===== config.mk =====
export PLATFORM = ihp-sg13g2
export DESIGN_NAME = midori_shared_sequencer
export DESIGN_NICKNAME = d
export VERILOG_FILES = /design/src/rtl/midori_shared_sequencer.sv
export SDC_FILE = /design/constraint.sdc
export NUM_CORES = 1
export LEC_CHECK = 0
export BUFFER_PORTS_ARGS = -buffer_cell sg13g2_buf_2
export CAP_MARGIN = 0
export CORE_MARGIN = 20
export CORE_UTILIZATION = 40
export DETAILED_ROUTE_END_ITERATION = 16
export GPL_TIMING_DRIVEN = 0
export PLACE_DENSITY = 0.69
export SLEW_MARGIN = 20
export SYNTH_ARGS = -nofsm -noshare
export SYNTH_HDL_FRONTEND = slang
export SYNTH_SLANG_ARGS = --single-unit

===== constraint.sdc =====
create_clock -name clk -period 1.8 [get_ports clk]
set_input_delay 0.36 -clock clk [delete_from_list [all_inputs] [get_ports clk]]
set_output_delay 0.36 -clock clk [all_outputs]
set_load 0.005 [all_outputs]

===== src/rtl/midori_shared_sequencer.sv =====
// Sequencer and I/O buffer for an N-share Midori64 threshold round core.
// Accepts shared plaintext plus an unshared key, applies the whitening key to
// share 0 only, steps the external core through ROUNDS x ROUND_CYCLES cycles,
// then registers and holds the shared ciphertext until it is accepted.
//
// Handshakes: a transfer happens on a rising edge where valid and ready are
// both high; valid never depends on ready, and ready is a pure function of state.
//
// Optional build macro MIDORI_OUT_ZEROIZE_EN: ciphertext is cleared on the
// output handshake and masked to 0 while out_valid is low, and core_in is
// cleared on entry to HOLD, so no residual shares linger on the buses.
module midori_shared_sequencer #(
    parameter int NSHARES      = 3,
    parameter int ROUNDS       = 16,
    parameter int ROUND_CYCLES = 1
) (
    input  logic                            clk,
    input  logic                            reset,
    input  logic                            in_valid,
    output logic                            in_ready,
    input  logic [64*NSHARES-1:0]           plaintext,
    input  logic [127:0]                    key,
    output logic                            core_start_sel,
    output logic [$clog2(ROUNDS+1)-1:0]     core_round,
    output logic [63:0]                     core_rk,
    output logic [64*NSHARES-1:0]           core_in,
    input  logic [64*NSHARES-1:0]           core_out,
    output logic                            busy,
    output logic                            out_valid,
    input  logic                            out_ready,
    output logic [64*NSHARES-1:0]           ciphertext,
    output logic [1:0]                      dbg_state
);

    localparam int SW = 64 * NSHARES;
    localparam int RW = $clog2(ROUNDS + 1);
    localparam int CW = (ROUND_CYCLES > 1) ? $clog2(ROUND_CYCLES) : 1;
    localparam logic [RW-1:0] LAST_ROUND = RW'(ROUNDS - 1);
    localparam logic [CW-1:0] LAST_CYC   = CW'(ROUND_CYCLES - 1);

    typedef enum logic [1:0] {
        IDLE = 2'd0,
        RUN  = 2'd1,
        HOLD = 2'd2
    } state_t;

    state_t          state_q, state_d;
    logic [127:0]    key_q;
    logic [SW-1:0]   core_in_q;
    logic [SW-1:0]   ct_q;
    logic [RW-1:0]   round_q;
    logic [CW-1:0]   cyc_q;

    logic            accept;
    logic            last_cyc;
    logic            last_round;
    logic            run_done;
    logic            out_hs;
    logic [63:0]     wk_in;
    logic [63:0]     wk_q;

    assign accept     = in_valid && (state_q == IDLE);
    assign last_cyc   = (cyc_q == LAST_CYC);
    assign last_round = (round_q == LAST_ROUND);
    assign run_done   = (state_q == RUN) && last_cyc && last_round;
    assign out_hs     = (state_q == HOLD) && out_ready;

    // Whitening key from the incoming key (for core_in) and the held key (for output).
    assign wk_in = key[127:64] ^ key[63:0];
    assign wk_q  = key_q[127:64] ^ key_q[63:0];

    // Next-state logic for the IDLE -> RUN -> HOLD -> IDLE cycle.
    always_comb begin
        state_d = state_q;
        case (state_q)
            IDLE:    if (in_valid) state_d = RUN;
            RUN:     if (run_done) state_d = HOLD;
            HOLD:    if (out_ready) state_d = IDLE;
            default: state_d = IDLE;
        endcase
    end

    // State register.
    always_ff @(posedge clk) begin
        if (reset) begin
            state_q <= IDLE;
        end else begin
            state_q <= state_d;
        end
    end

    // Datapath: key/plaintext capture, round/cycle counters, ciphertext capture.
    always_ff @(posedge clk) begin
        if (reset) begin
            key_q     <= '0;
            core_in_q <= '0;
            ct_q      <= '0;
            round_q   <= '0;
            cyc_q     <= '0;
        end else begin
            if (accept) begin
                key_q     <= key;
                core_in_q <= plaintext ^ {{(SW-64){1'b0}}, wk_in};
                round_q   <= '0;
                cyc_q     <= '0;
            end
            if (state_q == RUN) begin
                if (last_cyc) begin
                    cyc_q <= '0;
                    if (!last_round) begin
                        round_q <= round_q + RW'(1);
                    end
                end else begin
                    cyc_q <= cyc_q + CW'(1);
                end
                if (run_done) begin
                    ct_q <= core_out ^ {{(SW-64){1'b0}}, wk_q};
`ifdef MIDORI_OUT_ZEROIZE_EN
                    core_in_q <= '0;
`endif
                end
            end
`ifdef MIDORI_OUT_ZEROIZE_EN
            if (out_hs) begin
                ct_q <= '0;
            end
`endif
        end
    end

    assign in_ready       = (state_q == IDLE);
    assign busy           = (state_q != IDLE);
    assign out_valid      = (state_q == HOLD);
    assign core_start_sel = (state_q == RUN) && (round_q == '0) && (cyc_q == '0);
    assign core_round     = round_q;
    // Even rounds use K0, odd rounds K1; key_q is zero after reset so rk reads 0.
    assign core_rk        = round_q[0] ? key_q[63:0] : key_q[127:64];
    assign core_in        = core_in_q;
    assign dbg_state      = state_q;

`ifdef MIDORI_OUT_ZEROIZE_EN
    assign ciphertext = out_valid ? ct_q : '0;
`else
    assign ciphertext = ct_q;
`endif

endmodule


==> results of run 1 <==
[state kept, by name (all words and copies together) (netlist names)]
signal,flops
core_round,5
dbg_state,2
ciphertext,192
key_q,128
core_in,192
[worst max-delay path, stage by stage (launching register included)]
cell and delay, ns:
dfrbpq_2 0.19, buf_8 0.08, buf_8 0.08, nand4_1 0.04
buf_4 0.11, nand3b_1 0.08, buf_4 0.14, buf_16 0.10
buf_4 0.20, buf_16 0.12, buf_1 0.24, nand2_2 0.11
a21oi_2 0.08
[where the power goes]
group | switching [mW] | total (mW) | internal [mW]
clock | 3.89 | 11.7 | 7.82
combinational | 1.49 | 2.77 | 1.28
sequential | 0.203 | 16.4 | 16.2
[cell usage after synthesis, drive strengths merged]
library cell	n
nand2	898
dfrbpq	519
a21oi	456
xnor2	192
buf	188
nand3b	66
o21ai	65
mux2	64
xor2	64
nand2b	9
and2	2
inv	2
nand3	2
nor2	2
nor2b	2
nor3	2
nor4	2
a21o	1
a221oi	1
nand4	1
or3	1
tiehi	1
[through the flow]
stage	setup TNS, ns	cells	power (mW)	util [%]	setup WS, ns
after floorplan	0	3058	17.8	-	0.701
after global placement	0	4031	19.1	51.0	0.255
after detailed placement	-116.16	4209	19.2	52.0	-0.552
after CTS	0	4309	30.9	56.0	0.00103
after global routing	-0.00000577	4310	31.6	56.1	-0.00000577
final	0	4310	30.9	56.1	0.102
[routing by layer]
metal / routed length [um] / vias up
Metal1: - / 11723
Metal5: 109 / -
Metal4: 5230 / 18
Metal3: 74700 / 532
Metal2: 83000 / 10957
[layout by cell type, fill, tap and decap left out, drive strengths merged, types with 9 or more instances in the layout]
master,Yosys,routed
buf,188,1439
nand2,898,898
tiehi,1,519
dfrbpq,519,519
a21oi,456,456
xnor2,192,192
nand3b,66,66
o21ai,65,65
mux2,64,64
xor2,64,64
nand2b,9,9
[path summary, 6_finish.rpt]
path / slack, ns / cells after the start / to
worst max-delay path: 0.10 / 12 / ciphertext[116]
worst min-delay path: 0.18 / 3 / ciphertext[85]
worst max register to register: 0.10 / 12 / ciphertext[116]
worst min register to register: 0.29 / 2 / ciphertext[5]
[cells by family (layout without fill, tap and decap cells)]
kind of cell    after synthesis  in the layout  synth area share [%]
simple gates                987            987                  17.1
mux                          64             64                  2.42
xor+xnor                    256            256                  7.73
flops                       519            519                  52.9
compound gates              523            523                  11.9
buf+inv                     190           1442                  7.96
other cells                   1            519                0.0151
[area by class of cell]
type	count	share of cell area, %
Clock inverter	1	0.00816
Tie cell	519	5.64
Inverter	2	0.0163
Buffer	188	5.86
Sequential cell	519	38.1
Timing Repair Buffer	1154	15.6
Multi-Input combinational cell	1830	28.2
Clock buffer	97	6.59
[timing repair]
action / CTS / global route
setup buffers: 2 / 1
endpoints found under the setup margin: 430 / 118
gates resized for setup: 48 / 27
hold buffers: 0 / 0
==> results.md, run 1 <==
- Final ANT Viol Nets: 0
- IO Pins: 975
- Post-DP HPWL: 139000 um
- WP data arrival: approximately 1.9 ns
- GRT Total Usage: 13.7%
- Largest net degree at the start of global routing: 17
- CTS root buffer: buf_16
- Drt pass-1 iters: 5
- Leading area contributor after synthesis: dfrbpq_1
- Area occupied by multi-input gates: 18800 um^2
- Critical Path Start: core_round[0]
- Htree depth: 4
- Die height: 387 um
- Critical path type: flip-flop to flip-flop
- Synth Instances: around 2500
- Highest clock rate: 0.589 GHz
- Vias per inst: 5.39
- Critical Path RT: 2.01 ns
- Max-fanout violation count: 1
- Die X: 387 um
- Clock Sinks: 519
- Vias in the first global route: 23436
- Global-route wire length before repair: between 200000 and 250000 um
- Max cap viols: 0
- Gp weighted congestion: roughly 0.66
- Clock Pin Slew Worst Setup and Hold Paths: 0.03 ns
- P&R area growth vs syn: 38.8%
- Metal2 Resource Use GR: roughly 33%
- Mean routed wirelength per cell: 37.8 um
- Nets@finish: about 4800
- Hold path start: core_out[85]
- DP Area: 62000 um^2
- Number of port buffers: between 900 and 1000
- Initial core utilization: 40.4%
- Tightest Pin Transition: around 0.39 ns
- Crit path capture type: flip-flop
- Core area: 119000 um^2
- TritonCTS buffer count: 82
- Sequential Area: 25400 um^2
- Final Setup Violations: 0
- Critical Path Start Type: flip-flop
- Fin crit period: 1.70 ns
- Grt Metal4 use: 0.363%
- HP Class: input pin to flip-flop
- First-iteration detailed-routing DRC count: 1629
- Status: complete, but fails checks
- Sequential share of the synthesized area: 52.9%
- GR Layer Usage Metal3: 22.5%
- Maximum buffer depth of the clock tree: 3
- Number of diodes: 0
- Violated checks: fanout limit
- Fin crit share: between 90% and 100%
- Clock Skew: 0.00934 ns
- DRC Markers: 0
- Final hold violation count: 0
- Worst vdd ir: 0.0222 V
- Final instance area: 66700 um^2
- Final WL: 163000 um
- Gr ovfl total: 0
- Synth top area share: 52.9%
- Total Die Area: 150000 um^2
- Initial antenna violation count: 1
- Final-layout fill cell count: 6494
- Share of layout cells above drive strength 1: 37.1%
- Tap cell count: 0
- Leading post-synthesis cells by cell area: dfrbpq_1, nand2_1, xnor2_1
- Cell area after synthesis: ~48000 um^2
- Yosys warns: 1
- Seq cells post-synth: 519
- Worst Path Max Fanout: 8
- Reg-to-reg critical path startpoint: core_round[0]
- CTS tree: done
- Leakage power: 3760 nW
- Via count: 23230
- FP Rows: just over 90
- GRT Max-Usage Layer: Metal2
- Hold WS: 0.182 ns
- Slew margin rel.: 84.5%
- Worst-Skew Late Latency: 0.35 ns
- Pwr dens: ~460 nW/um^2
- Final slew viol count: 0
- Synth cell types: 32
- Avg Synthesized Cell Area: 18.9 um^2
No activity file was read; power rests on OpenSTA's default activity.
==> inputs of run 2 (changes only) <==
--- a/config.mk
+++ b/config.mk
@@ -11,6 +11,7 @@
 export CORE_UTILIZATION = 40
 export DETAILED_ROUTE_END_ITERATION = 16
 export GPL_TIMING_DRIVEN = 0
+export MAX_ROUTING_LAYER = Metal4
 export PLACE_DENSITY = 0.69
 export SLEW_MARGIN = 20
 export SYNTH_ARGS = -nofsm -noshare
==> results.md, run 2 (synthesis results as in run 1) <==
- Maximum buffer depth of the clock tree: 3
- Total Power: just over 30 mW
- Pwr dens: 463 nW/um^2
- Hold Buf Count CTS: 0
- Vias in the first global route: 23726
- WP data arrival: 1.92 ns
- IO Pins: 975
- Drt pass-1 iters: 5
- GRT Total Usage: approximately a fifth
- Total Die Area: 150000 um^2
- Final Setup Violations: 0
- Tightest Pin Transition: 0.393 ns
- Sequential Area: 25400 um^2
- CTS root buffer: buf_16
- DP Area: 62000 um^2
- Clock Skew: 0.0112 ns
- FP Rows: 91
- Final ANT Viol Nets: 0
- Initial core utilization: a little over 40%
- Die height: 387 um
- Gp weighted congestion: 0.835
- DRC Markers: 0
- Final instance area: between 60000 and 70000 um^2
- Mean routed wirelength per cell: 37.9 um
- Core area: between 100000 and 150000 um^2
- Share of layout cells above drive strength 1: 37.2%
- Most frequent cells in the layout: buf_2, nand2_1, tiehi, dfrbpq_1, a21oi_1
- Non-Filler Instances: approximately 4300
- Tap cell count: 0
- Nets@finish: 4812
- CTS tree: done
- TritonCTS buffer count: 82
- Worst vdd ir: 0.0221 V
- Number of port buffers: 973
- Violated checks: fanout limit
- Gr ovfl total: 0
- Via count: 23244
- Worst Path Max Fanout: 8
- First-iteration detailed-routing DRC count: 1573
- Setup slack at placement: -0.552 ns
- Htree depth: 4
- Clock Pin Slew Worst Setup and Hold Paths: 0.03 ns
- Final slew viol count: 0
- Critical Path Start Type: flip-flop
- Crit path setup slack, layout: 0.0911 ns
- Vias per inst: 5.39
- Die X: 387 um
- Metal4 wire length: 5540 um
- Fin Setup TNS: 0 ns
- Highest clock rate: between 0.5 and 0.6 GHz
- Status: complete, but fails checks
- DRT Metal2 WL: 82800 um
- Final-layout fill cell count: 6490
- Final Util: 56.1%
- Slew margin rel.: 84.3%
- Fin crit period: 1.71 ns
- Max cap viols: 0
- Global-route wire length before repair: 218000 um
- Final hold violation count: 0
- HP Class: input pin to flip-flop
- Metal3 WL post-DR: 75000 um
- Critical Path RT: 2.01 ns
- Crit path capture type: flip-flop
- Initial antenna violation count: 2
- Post-DP HPWL: 139000 um
- Hold WS: 0.183 ns
- RSZ-0062 raised after global routing: no
- Final WL: 163000 um
- Worst-Skew Late Latency: around 0.35 ns
- Cells after DPL: 4209
- Area occupied by multi-input gates: 18800 um^2
- Most common cell after layout, fill and taps aside: buf_2
- Fin crit share: between 90% and 100%
- Clock Sinks: 519
- Max-fanout violation count: 1
- Largest net degree at the start of global routing: 17
- Critical path type: flip-flop to flip-flop
- Leakage power: 3750 nW
- P&R area growth vs syn: 38.9%
-- run 2: changes by cell type in the layout (fill, tap and decap cells not counted) --
cell / before / now
buf_1: 192 / 191
buf_4: 39 / 40
antennanp: 0 / 2
buf_8: 50 / 49
buf_16: 140 / 141
-- run 2: worst paths after layout --
kind                  startpoint              end  slack [ns]  cells after the start
setup / recovery   core_round[0]  ciphertext[180]        0.09                     12
setup reg to reg   core_round[0]  ciphertext[180]        0.09                     12
hold / removal      core_out[85]   ciphertext[85]        0.18                      3
hold reg to reg   ciphertext[51]   ciphertext[51]        0.29                      2
-- run 2: critical path: stages, from the launching register on --
cell      delay, ns
dfrbpq_2       0.19
buf_8          0.08
buf_8          0.08
nand4_1        0.04
buf_4          0.11
nand3b_1       0.08
buf_4          0.14
buf_16         0.10
buf_4          0.20
buf_16         0.13
buf_1          0.25
nand2_2        0.11
a21oi_2        0.08
-- run 2: power breakdown --
group	switching, mW	internal, mW
registers	0.203	16.2
clock network	3.90	7.82
logic	1.49	1.28
-- run 2: cell type report --
| class | instances | area share (%) |
|---|---|---|
| sequential | 519 | 38.1 |
| multi-input combinational | 1830 | 28.2 |
| timing repair buffer | 1154 | 15.6 |
| clock buffer | 97 | 6.59 |
| buffer | 188 | 5.89 |
| tie | 519 | 5.64 |
| inverter | 2 | 0.0163 |
| antenna | 2 | 0.0163 |
| clock inverter | 1 | 0.00815 |
-- run 2: timing repair --
action | CTS | global route
setup buffers | 2 | 1
gates resized for setup | 48 | 30
setup endpoints to repair | 430 | 129
-- run 2: routing by layer --
metal   global-route usage [%]  share of wire, %  vias up
Metal1                       -                 -    11729
Metal2                    32.6                51    10944
Metal3                    22.5                46      571
Metal4                   0.557               3.4        0
Metal5                       -                 0        -
